File: src/rtl/cfg_pkg.sv
// Shared definitions for the serial configuration loader.
// Holds the loader FSM state type, the CRC-8 constants, the default sync
// word and the bit-serial CRC-8 next-state function.
package cfg_pkg;

    typedef enum logic [1:0] {
        StHunt,
        StLoad,
        StCheck,
        StCommit
    } cfg_state_e;

    localparam logic [7:0]  CRC_POLY          = 8'h07;
    localparam int unsigned CRC_W             = 8;
    localparam logic [7:0]  SYNC_WORD_DEFAULT = 8'hA5;

    // One step of CRC-8 (x^8+x^2+x+1), MSB-first, no reflection.
    function automatic logic [CRC_W-1:0] crc8_next(input logic [CRC_W-1:0] crc,
                                                   input logic             din);
        logic fb;
        fb = crc[CRC_W-1] ^ din;
        return {crc[CRC_W-2:0], 1'b0} ^ (fb ? CRC_POLY : 8'h00);
    endfunction

endpackage

File: src/rtl/crc8_serial.sv
// Bit-serial CRC-8 accumulator.
// Ports:
//   clk_i     - clock, rising edge
//   reset_i   - synchronous active-high reset, CRC -> 0x00
//   clear_i   - synchronous clear to 0x00 (wins over enable_i)
//   enable_i  - fold bit_i into the CRC this cycle
//   bit_i     - serial data bit
//   crc_o     - current CRC value
module crc8_serial
    import cfg_pkg::*;
(
    input  logic             clk_i,
    input  logic             reset_i,
    input  logic             clear_i,
    input  logic             enable_i,
    input  logic             bit_i,
    output logic [CRC_W-1:0] crc_o
);

    logic [CRC_W-1:0] crc_q, crc_d;

    always_comb begin
        crc_d = crc_q;
        if (clear_i) begin
            crc_d = '0;
        end else if (enable_i) begin
            crc_d = crc8_next(crc_q, bit_i);
        end
    end

    always_ff @(posedge clk_i) begin
        if (reset_i) begin
            crc_q <= '0;
        end else begin
            crc_q <= crc_d;
        end
    end

    assign crc_o = crc_q;

endmodule

File: src/rtl/config_loader.sv
// Serial configuration loader for the cell array.
// Hunts a 1-bit valid/ready stream for a sync word, shifts CFG_WIDTH payload
// bits into a shadow register, receives an 8-bit CRC and commits the shadow
// to config_bit_o only when the CRC matches. Holds the cell array in reset
// while no verified configuration is present or a load is in progress.
// Ports:
//   clk_i        - clock, rising edge
//   reset_i      - synchronous active-high reset
//   cfg_data_i   - serial configuration bit
//   cfg_valid_i  - cfg_data_i valid this cycle
//   cfg_ready_o  - loader accepts a bit this cycle (low only in COMMIT)
//   cfg_abort_i  - synchronous abort of the current frame
//   config_bit_o - committed configuration vector
//   cfg_loaded_o - config_bit_o holds a CRC-verified frame
//   cfg_done_o   - one-cycle pulse on successful commit
//   cfg_err_o    - one-cycle pulse on CRC mismatch
//   busy_o       - FSM is not hunting for sync
//   cell_reset_o - registered reset for the cell array
module config_loader
    import cfg_pkg::*;
#(
    parameter int unsigned CFG_WIDTH = 124,
    parameter logic [7:0]  SYNC_WORD = SYNC_WORD_DEFAULT
) (
    input  logic                 clk_i,
    input  logic                 reset_i,
    input  logic                 cfg_data_i,
    input  logic                 cfg_valid_i,
    output logic                 cfg_ready_o,
    input  logic                 cfg_abort_i,
    output logic [CFG_WIDTH-1:0] config_bit_o,
    output logic                 cfg_loaded_o,
    output logic                 cfg_done_o,
    output logic                 cfg_err_o,
    output logic                 busy_o,
    output logic                 cell_reset_o
);

    cfg_state_e           state_q, state_d;
    logic [7:0]           window_q, window_d;
    logic [CFG_WIDTH-1:0] shadow_q, shadow_d;
    logic [6:0]           cnt_q, cnt_d;
    logic [CRC_W-1:0]     rx_crc_q, rx_crc_d;
    logic [CFG_WIDTH-1:0] config_q, config_d;
    logic                 loaded_q, loaded_d;
    logic                 done_q, done_d;
    logic                 err_q, err_d;
    logic                 cell_reset_q, cell_reset_d;

    logic                 accept;
    logic [7:0]           window_shift;
    logic                 crc_clear;
    logic                 crc_en;
    logic [CRC_W-1:0]     crc_calc;

    assign cfg_ready_o  = (state_q != StCommit);
    assign accept       = cfg_valid_i && cfg_ready_o;
    assign window_shift = {window_q[6:0], cfg_data_i};

    crc8_serial u_crc (
        .clk_i    (clk_i),
        .reset_i  (reset_i),
        .clear_i  (crc_clear),
        .enable_i (crc_en),
        .bit_i    (cfg_data_i),
        .crc_o    (crc_calc)
    );

    always_comb begin
        state_d   = state_q;
        window_d  = window_q;
        shadow_d  = shadow_q;
        cnt_d     = cnt_q;
        rx_crc_d  = rx_crc_q;
        config_d  = config_q;
        loaded_d  = loaded_q;
        done_d    = 1'b0;
        err_d     = 1'b0;
        crc_clear = 1'b0;
        crc_en    = 1'b0;

        if (cfg_abort_i) begin
            // Abort wins over everything in the data path, including a commit.
            state_d   = StHunt;
            window_d  = '0;
            shadow_d  = '0;
            cnt_d     = '0;
            rx_crc_d  = '0;
            crc_clear = 1'b1;
        end else begin
            unique case (state_q)
                StHunt: begin
                    if (accept) begin
                        window_d = window_shift;
                        if (window_shift == SYNC_WORD) begin
                            state_d   = StLoad;
                            cnt_d     = '0;
                            shadow_d  = '0;
                            crc_clear = 1'b1;
                        end
                    end
                end
                StLoad: begin
                    if (accept) begin
                        // Right shift: the first payload bit ends up in bit 0.
                        shadow_d = {cfg_data_i, shadow_q[CFG_WIDTH-1:1]};
                        crc_en   = 1'b1;
                        if (cnt_q == 7'(CFG_WIDTH - 1)) begin
                            state_d = StCheck;
                            cnt_d   = '0;
                        end else begin
                            cnt_d = cnt_q + 7'd1;
                        end
                    end
                end
                StCheck: begin
                    if (accept) begin
                        rx_crc_d = {rx_crc_q[CRC_W-2:0], cfg_data_i};
                        if (cnt_q == 7'(CRC_W - 1)) begin
                            state_d = StCommit;
                            cnt_d   = '0;
                        end else begin
                            cnt_d = cnt_q + 7'd1;
                        end
                    end
                end
                StCommit: begin
                    if (crc_calc == rx_crc_q) begin
                        config_d = shadow_q;
                        loaded_d = 1'b1;
                        done_d   = 1'b1;
                    end else begin
                        err_d = 1'b1;
                    end
                    state_d  = StHunt;
                    window_d = '0;
                end
                default: begin
                    state_d  = StHunt;
                    window_d = '0;
                end
            endcase
        end

        // Uses current registered state, so the cell array leaves reset one
        // cycle after the FSM is back in HUNT with a verified config.
        cell_reset_d = !loaded_q || (state_q != StHunt);
    end

    always_ff @(posedge clk_i) begin
        if (reset_i) begin
            state_q      <= StHunt;
            window_q     <= '0;
            shadow_q     <= '0;
            cnt_q        <= '0;
            rx_crc_q     <= '0;
            config_q     <= '0;
            loaded_q     <= 1'b0;
            done_q       <= 1'b0;
            err_q        <= 1'b0;
            cell_reset_q <= 1'b1;
        end else begin
            state_q      <= state_d;
            window_q     <= window_d;
            shadow_q     <= shadow_d;
            cnt_q        <= cnt_d;
            rx_crc_q     <= rx_crc_d;
            config_q     <= config_d;
            loaded_q     <= loaded_d;
            done_q       <= done_d;
            err_q        <= err_d;
            cell_reset_q <= cell_reset_d;
        end
    end

    assign config_bit_o = config_q;
    assign cfg_loaded_o = loaded_q;
    assign cfg_done_o   = done_q;
    assign cfg_err_o    = err_q;
    assign busy_o       = (state_q != StHunt);
    assign cell_reset_o = cell_reset_q;

endmodule

File: config.mk
export PLATFORM = asap7
export DESIGN_NAME = config_loader
export DESIGN_NICKNAME = d
export VERILOG_FILES = /design/src/rtl/cfg_pkg.sv /design/src/rtl/crc8_serial.sv /design/src/rtl/config_loader.sv
export SDC_FILE = /design/constraint.sdc
export NUM_CORES = 1
export LEC_CHECK = 0
export BUFFER_PORTS_ARGS = -buffer_cell BUFx2_ASAP7_75t_R
export CORE_MARGIN = 3
export CORE_UTILIZATION = 30
export CORNER = BC
export DETAILED_ROUTE_END_ITERATION = 10
export SETUP_SLACK_MARGIN = 5.0
export SLEW_MARGIN = 20
export SYNTH_ARGS = -nofsm -noshare
export SYNTH_HDL_FRONTEND = slang
export SYNTH_SLANG_ARGS = --single-unit
File: constraint.sdc
# times in ps, capacitances in fF
create_clock -name clk_i -period 255 [get_ports clk_i]
set_clock_uncertainty 10 [all_clocks]
set_input_delay 25.5 -clock clk_i [delete_from_list [all_inputs] [get_ports clk_i]]
set_output_delay 25.5 -clock clk_i [all_outputs]
set_load 2 [all_outputs]
* After elaboration in Yosys (flattened, before gate mapping)
Cells that the tools add are included.
** Word-level totals
- Flip-flop bits (word level) :: 284
- Input bits :: 5
- Output and inout bits :: 130
- Word-level logic and storage cells :: 77
** Operators by class
- $add $sub $neg :: 1
- Equality and inequality tests :: 14
- Muxes and demuxes :: 30
- Bitwise gates (word level) :: 4
- Reduce and logical (&&, ||, !) cells :: 17
** Operators by type and width (number)
- $mux W124 :: 3
- $pmux W124 S2 :: 1
- $mux W7 :: 7
- $pmux W7 S3 :: 1
- $ne A2 B2 Y1 const B :: 7
- $pmux W7 S2 :: 1
- $mux W2 :: 6
- $mux W1 :: 9
- $eq A8 B8 Y1 :: 1
- $eq A8 B8 Y1 const B :: 1
- $pmux W2 S4 :: 1
- $xor A8 B8 Y8 :: 1
- $add A7 B1 Y7 const B :: 1
- $eq A7 B3 Y1 const B :: 1
- $eq A7 B7 Y1 const B :: 1
- $reduce_and A6 Y1 :: 1
- $reduce_bool A2 Y1 :: 3
- $reduce_and A5 Y1 :: 1
- $eq A2 B2 Y1 const B :: 2
- $reduce_and A2 Y1 :: 2
- $reduce_and A4 Y1 :: 1
- $reduce_or A2 Y1 :: 2
- $mux W3 :: 1
- $reduce_and A3 Y1 :: 1
- 9 further kinds :: 10

* Depth between registers and ports, before layout
Gate-level depths: netlist of the first run.
- Word-level depth :: 6
- Mapped depth :: 8
- Gate-level depth less buffers :: 5

* Modules after synthesis
From an unflattened synthesis of the first run, not the netlist that was laid out.
** Second synthesis, totals
- Cell total of the unflattened synthesis :: 1324
- Area, all modules :: 176.928 sq um
** By module, submodules not included
- config_loader :: instances 1, cells an instance 1281, area an instance 171.198 sq um
- crc8_serial :: instances 1, cells an instance 43, area an instance 5.730 sq um

* Worst setup path before layout of the first run
No wires, ideal clock.
- Path kind :: register to register
- From :: reg u_crc.crc_q[7], in the netlist u_crc.crc_o[7]
- To :: reg config_q[104], in the netlist config_bit_o[104]
- Data arrival time :: 187.9 ps
- Required time :: 229.8 ps
- Path slack :: 41.9 ps
- Stages on the path, launching flop included :: 7
- Path buffers :: 2
- Clock period less this slack :: 213.1 ps
- Path through :: DFFHQNx1 XOR2x2 OR4x1 NOR3x2 BUFx4f BUFx2 OA211x2
** Between the ends
- Longest elaborated chain between the ends :: 2
** Ends and longest elaborated chain
- start: declaration :: RTL line crc8_serial.sv:20 : logic [CRC_W-1:0] crc_q, crc_d;
- start signal: assignment :: RTL line crc8_serial.sv:35 : crc_q <= crc_d;
- $eq A8 B8 Y1 :: RTL line config_loader.sv:128 : if (crc_calc == rx_crc_q) begin
- $reduce_and A3 Y1 (no line)
- end signal: assignment :: RTL line config_loader.sv:168 : config_q <= config_d;
- end: declaration :: RTL line config_loader.sv:44 : logic [CFG_WIDTH-1:0] config_q, config_d;
No other way between the ends.
A chain may end at the register's enable or synchronous reset.

* Final worst setup path of the first run
- From :: reg state_q[0]
- To :: reg shadow_q[44]
** Between the ends
- Longest elaborated chain between the ends :: 4
- Elaborated cells on any way between the ends :: 10
- Classes of those cells :: 5 x eq/ne; 1 x mux; 4 x reduce/logical
** Ends and longest elaborated chain
- start: declaration :: RTL line config_loader.sv:39 : cfg_state_e state_q, state_d;
- start signal: assignment :: RTL line config_loader.sv:152 : state_q <= StHunt;
- start signal: assignment :: RTL line config_loader.sv:163 : state_q <= state_d;
- $ne A2 B2 Y1 :: RTL line config_loader.sv:56 : assign cfg_ready_o = (state_q != StCommit);
- $logic_and A1 B1 Y1 :: RTL line config_loader.sv:57 : assign accept = cfg_valid_i && cfg_ready_o;
- $ne A2 B2 Y1 (no line)
- $reduce_and A4 Y1 (no line)
- end signal: assignment :: RTL line config_loader.sv:165 : shadow_q <= shadow_d;
- end: declaration :: RTL line config_loader.sv:41 : logic [CFG_WIDTH-1:0] shadow_q, shadow_d;
Several ways; a longest one is shown, not always the timed one.

==> flow_summary_export.csv, run 1 <==
group,metric,value,unit
layout,multi_input_area,77.0,sq um
layout,syn2layout_area_growth,9.79,%
sta,final-max-slew-violation-count,0,
worst_setup_path,rr_worst_depth,5,
die,placementRows,88,
layout,drive_above_1_share,36.6,%
global_route,grt_max_degree,126,
synth,ys_top_cells_by_area,"DFFHQNx1 (47%), OA211x2 (9.4%), AOI21x1 (8.5%), NAND2x1 (7.0%), AO21x1 (6.6%)",
synth,synth_nets,1323,
worst_setup_path,critPathTopFamily,"compound AO/OA/AOI/OAI gates",
sta,worst_slack,20.9,ps
global_route,overflow,0,
worst_setup_path,cp_max_fo,30,
worst_setup_path,worstSetupEndpointType,"register",
synth,yosys.cell_count.top_type,"DFFHQNx1",
synth,avgSynthCellArea,0.134,sq um
worst_setup_path,slowest_stage,"DFFHQNx1",
sta,rsz0062_at_grt,"false",
place,io_buffer_count,134,
sta,tightest_slew,123,ps
route,drtAntennaViolNets,0,
sta,finalHoldViolations,0,
synth,synth_top_flop_cell,"DFFHQNx1",
route,drtIter0Drc,355,
layout,fillers,2589,
worst_setup_path,path_class,"reg2reg",
route,via_per_inst,6.85,
sta,fin_setup_tns,0,ps
synth,synthArstFlopShare,0,%
route,vias,10900,
route,routed_wl,3590,um
die,dieWidth,30.3,um
clock_tree,htreeDepth,1,
sta,setup_violations,0,
synth,syn_area,177,sq um
worst_setup_path,worstPathArrival,277,ps
worst_setup_path,slowest_delay,58,ps
place,pre_cts_ws,22.6,ps
place,placed_cell_area,186,sq um
layout,seq_area,82.8,sq um
clock_tree,cts_buffers,17,
layout,final_area,194,sq um
sta,max_freq,4270,MHz
synth,yosys_register_bits,284,
sta,min_period,234,ps
synth,synth_warnings,1,
die,die_y,30.3,um
clock_tree,cts_tree,"built",
clock_tree,post-cts-setup-buffers,0,
layout,layout.nets,1411,
worst_setup_path,crit_buf_inv,2,
route,post_drt_wl_per_cell,2.26,um
power,p_leak,136,nW
die,initial_core_util,30.7,%
synth,yosysTopAreaCell,"DFFHQNx1",
outcome,status,"finished clean",
layout,stdcell_count,1592,
sta,finalCritPeriodShare,91.8,%
global_route,grt_pass1_vias,10200,
power,vdd_drop_max,5170,uV
hold_path,hold_depth,4,
worst_setup_path,start_kind,"register",
synth,yosysTopAreaCellShare,46.9,%
global_route,grt_usage,4.57,%
worst_setup_path,crit_cells,5,
run,drv_cap,0,
die,die-area,916,sq um
synth,ys_seq_area_share,46.9,%
worst_setup_path,worst_ep_required_time,298,ps
synth,synth_common_cells,"DFFHQNx1 (284), INVx1 (157), NAND2x1 (142), OA211x2 (142), AO21x1 (134)",
clock_tree,cts-root-buf,"BUFx8",
hold_path,hold_class,"in2reg",
route,drc_errors,0,
synth,postSynthCellCount,1318,
global_route,grt_pass1_wl,5580,um
place,dp_hpwl,2470,um
clock_tree,clk_latency,67,ps
layout,utilization,33.7,%
die,core_area,575,sq um
clock_tree,clock-sinks,284,
power,cellPowerDensity,16000,nW/um^2
route,firstDrtPassIters,4,
synth,synth_cell_types,28,
die,num_io_pins,135,
place,gp_congestion,0.527,
clock_tree,cts_buffer_depth,3,
place,dp.cells,1556,
sta,relSlewSlack,61.6,%
layout,n_antenna_cell,0,
clock_tree,clk_pin_slew_worst_paths,16,ps
worst_setup_path,crit_path_cell_trace,"INVx1, AO21x2, BUFx6f, AO21x1, AOI21x1",
## worst paths after layout
kind	from	endpoint	slack (ps)
max reg2reg	state_q[0]$_SDFFE_PP0P_	shadow_q[44]$_SDFFE_PP0P_	21
min	cfg_valid_i	cnt_q[1]$_SDFFE_PP0P_	5
max	state_q[0]$_SDFFE_PP0P_	shadow_q[44]$_SDFFE_PP0P_	21
min reg2reg	shadow_q[11]$_SDFFE_PP0P_	shadow_q[10]$_SDFFE_PP0P_	38
## repair_timing
item | 4_1_cts | 5_1_grt
hold buffers | 7 | 0
endpoints found under the hold margin | 14 | 0
gates resized for setup | 0 | 0
## layout make-up
type	count	area share, %
inverters	158	3.58
clock inverters	3	0.128
clock buffers	26	3.51
flip-flops and latches	284	42.7
well taps	176	2.65
repair buffers	179	7.74
multi-input cells	766	39.7
## layer usage
layer  vias up  part of all wire (%)  track usage [%]  wire length [um]
M3         391                    47             8.91              1670
M5           0                   4.1             1.11               146
M4         104                   7.5             1.75               269
M7           -                     0                0                 0
M6           0                     0                0                 0
M2        5908                    42             10.4              1500
M1        4503                     -                -                 -
## sequential cells by signal, summed over array words and instances (netlist names)
signal        flops
cnt_q             7
state_q           2
shadow_q        124
config_bit_o    124
cell_reset_o      1
rx_crc_q          8
u_crc.crc_o       8
window_q          7
cfg_done_o        1
cfg_loaded_o      1
cfg_err_o         1
## kinds of logic after synthesis
group	synth area share, %
AOI/OAI and AO/OA	25.8
xor gates and xnor gates	1.09
buffers and inverters	9.59
DFF	46.9
and+or+nand+nor	16.7
## where the power goes
group	internal [mW]	switching (mW)	leakage, nW	total, mW
Sequential	1.68	0.000195	46.8	1.68
Clock	0.751	0.607	6.88	1.36
Combinational	0.0157	0.0545	82.7	0.0703
## worst reg2reg max path, delay by kind of cell, from the launching register on
| family | cells | stage delay (ps) |
|---|---|---|
| AOI/OAI and AO/OA | 3 | 93 |
| buffers and inverters | 2 | 61 |
| DFF | 1 | 58 |
## placed cells by master (no fill, tap or decap), types with 11 or more instances in the layout
cell type	n
OA211x2	142
OR3x1	11
OR2x2	128
AOI21x1	128
BUFx2	142
NAND2x1	141
BUFx16f	14
DFFHQNx1	284
AND2x2	17
BUFx3	19
BUFx6f	18
AO21x1	133
INVx1	156
## per-stage QoR
| step | hold slack [ps] | power (mW) |
|---|---|---|
| 2_1_floorplan | 10.2 | 1.79 |
| 3_3_place_gp | 28.8 | 1.80 |
| 3_5_place_dp | 29.3 | 1.80 |
| 4_1_cts | 1.12 | 3.13 |
| 5_1_grt | 4.01 | 3.17 |
| 6_report | 5.50 | 3.11 |
Note: power is estimated with default switching activity, not from simulation.
==> run 2, diff against run 1 <==
--- a/config.mk
+++ b/config.mk
@@ -6,10 +6,10 @@
 export NUM_CORES = 1
 export LEC_CHECK = 0
 export BUFFER_PORTS_ARGS = -buffer_cell BUFx2_ASAP7_75t_R
-export CORE_MARGIN = 3
-export CORE_UTILIZATION = 30
+export CORE_UTILIZATION = 59
 export CORNER = BC
 export DETAILED_ROUTE_END_ITERATION = 10
+export PLACE_DENSITY = 0.81
 export SETUP_SLACK_MARGIN = 5.0
 export SLEW_MARGIN = 20
 export SYNTH_ARGS = -nofsm -noshare
==> run 2 against run 1 <==
  * The flow now finishes with violations (max-slew violations, negative setup slack)
  * Sequential power barely moved
  * Utilization up 32 points
  * First-iteration DRC count up 7.6%
  * Via count is 1.5% higher
  * Critical path depth stayed put
  * Combinational power is 2% lower
  * Worst hold slack gained 4.3 ps
  * Design area is 0.88% lower
  * Routed wire length is 20% lower
  * Flip-flop and latch count is the same
  * Register-to-register slack got worse by 81 ps
  * Maximum frequency decreased by 26%
==> flow_summary_export.csv, run 2 (synthesis gave the netlist of run 1 again) <==
group,metric,value,unit
outcome,status,"finished, violations left",
outcome,failed_checks,"max-slew violations, negative setup slack",
worst_setup_path,r2r-start,"state_q[1]$_SDFFE_PP0P_",
clock_tree,post-cts-setup-buffers,0,
worst_setup_path,worst_ep_required_time,305,ps
die,num_io_pins,135,
route,drc_errors,0,
place,io_buffer_count,134,
die,die_y,19.3,um
sta,worst_slack,-59.7,ps
sta,rsz0062_at_grt,"false",
hold_path,hold_class,"in2reg",
layout,syn2layout_area_growth,8.82,%
power,cellPowerDensity,15500,nW/um^2
clock_tree,cts_tree,"built",
worst_setup_path,rr_worst_depth,5,
route,routed_wl,2890,um
clock_tree,htreeDepth,1,
sta,min_period,315,ps
clock_tree,cts_buffers,31,
sta,relSlewSlack,-6.14,%
worst_setup_path,worstPathArrival,365,ps
layout,stdcell_count,1561,
layout,final_common_cell,"DFFHQNx1",
worst_setup_path,worstSetupEndpointType,"register",
global_route,grt_usage,9.31,%
worst_setup_path,r2r_end,"shadow_q[55]$_SDFFE_PP0P_",
place,gp_congestion,0.531,
route,vias,11100,
route,highest_layer,"M5",
layout,layout.nets,1424,
worst_setup_path,slowest_delay,56,ps
place,pre_cts_ws,23.4,ps
hold_path,min_to,"cnt_q[2]$_SDFFE_PP0P_",
global_route,grt_max_degree,126,
die,initial_core_util,60.3,%
worst_setup_path,crit_path_cell_trace,"BUFx3, AND2x2, BUFx24, AO21x1, AOI21x1",
clock_tree,cts_buffer_depth,3,
power,power,2.97,mW
power,p_leak,135,nW
route,drtIter0Drc,382,
route,m3WireLength,1360,um
route,via_per_inst,7.09,
die,die-area,373,sq um
run,drv_cap,0,
hold_path,min-delay-start,"cfg_valid_i",
route,drtAntennaViolNets,0,
hold_path,hold_depth,5,
route,firstDrtPassIters,4,
layout,n_antenna_cell,0,
worst_setup_path,path_class,"reg2reg",
global_route,grt_pass1_wl,4750,um
clock_tree,clk_latency,75,ps
global_route,grt_pass1_vias,10200,
route,wl_m2,1180,um
worst_setup_path,reg2reg_slack,-60,ps
place,dp.cells,1499,
clock_tree,clk_pin_slew_worst_paths,12,ps
clock_tree,cts-root-buf,"BUFx4",
global_route,overflow,0,
worst_setup_path,slowest_stage,"AO21x1",
die,core_area,293,sq um
sta,max_freq,3180,MHz
worst_setup_path,cp_max_fo,125,
route,post_drt_wl_per_cell,1.85,um
die,placementRows,63,
worst_setup_path,start_kind,"register",
sta,whs,9.83,ps
route,wl_m4,264,um
sta,setup_violations,96,
sta,finalHoldViolations,0,
die,dieWidth,19.3,um
sta,tightest_slew,340,ps
sta,finalCritPeriodShare,123,%
layout,drive_above_1_share,37.4,%
place,dp_hpwl,1880,um
sta,final-max-slew-violation-count,31,
clock_tree,clock-sinks,284,
power,vdd_drop_max,6050,uV
layout,final_cell_mix,"DFFHQNx1 (284), BUFx2 (161), INVx1 (156)",
## run 2: changes by cell type in the layout (fill, tap and decap cells not counted), sizes merged
cell  change
INV       -3
BUF      +22
## run 2: worst max-delay path by stage
stage / from / end / slack, ps
6_report: state_q[1]$_SDFFE_PP0P_ / shadow_q[55]$_SDFFE_PP0P_ / -60
5_1_grt: state_q[1]$_SDFFE_PP0P_ / shadow_q[79]$_SDFFE_PP0P_ / 14
4_1_cts: u_crc.crc_o[2]$_SDFFE_PP0P_ / config_bit_o[74]$_SDFFE_PP0P_ / 25
3_5_place_dp: u_crc.crc_o[2]$_SDFFE_PP0P_ / config_bit_o[100]$_SDFFE_PP0P_ / 23
3_3_place_gp: u_crc.crc_o[2]$_SDFFE_PP0P_ / config_bit_o[101]$_SDFFE_PP0P_ / 29
2_1_floorplan: u_crc.crc_o[7]$_SDFFE_PP0P_ / config_bit_o[104]$_SDFFE_PP0P_ / 42
## run 2: through the flow
stage | TNS [ps] | instance area, sq um | util [%]
2_1_floorplan | 0 | 177 | -
3_3_place_gp | 0 | 184 | 62.9
3_5_place_dp | 0 | 184 | 62.9
4_1_cts | 0 | 192 | 65.6
5_1_grt | 0 | 192 | 65.6
6_report | -3647 | 192 | 65.6
## run 2: where the power goes
part | switching (mW) | leakage, nW | internal, mW | total, mW
logic | 0.0530 | 82.3 | 0.0158 | 0.0689
clock network | 0.558 | 5.73 | 0.666 | 1.22
registers | 0.000199 | 46.8 | 1.68 | 1.68
total | 0.611 | 135 | 2.36 | 2.97
## run 2: final cells by class
class	instances	area, sq um
Clock buffer	49	6.93
Fill cell	1428	101
Inverter	158	6.94
Multi-Input combinational cell	766	77.0
Sequential cell	284	82.8
Tap cell	126	3.67
Timing Repair Buffer	178	14.9
## run 2: repair_timing
item / 4_1_cts / 5_1_grt
hold buffers: 13 / 0
endpoints found under the hold margin: 28 / 0
resized for setup: 0 / 0
## run 2: metal layers
| layer | GRT usage [%] | up-vias |
|---|---|---|
| M1 | - | 4535 |
| M2 | 23.1 | 5897 |
| M3 | 18.2 | 532 |
| M4 | 2.38 | 104 |
| M5 | 1.87 | 0 |
| M6 | 0 | 0 |
| M7 | 0 | - |
## run 2: critical path: cells and delay by family, from the launching register on
kind	cells	cell delay, ps
compound gates	2	66
buf+inv	2	49
flops	1	39
simple gates	1	28
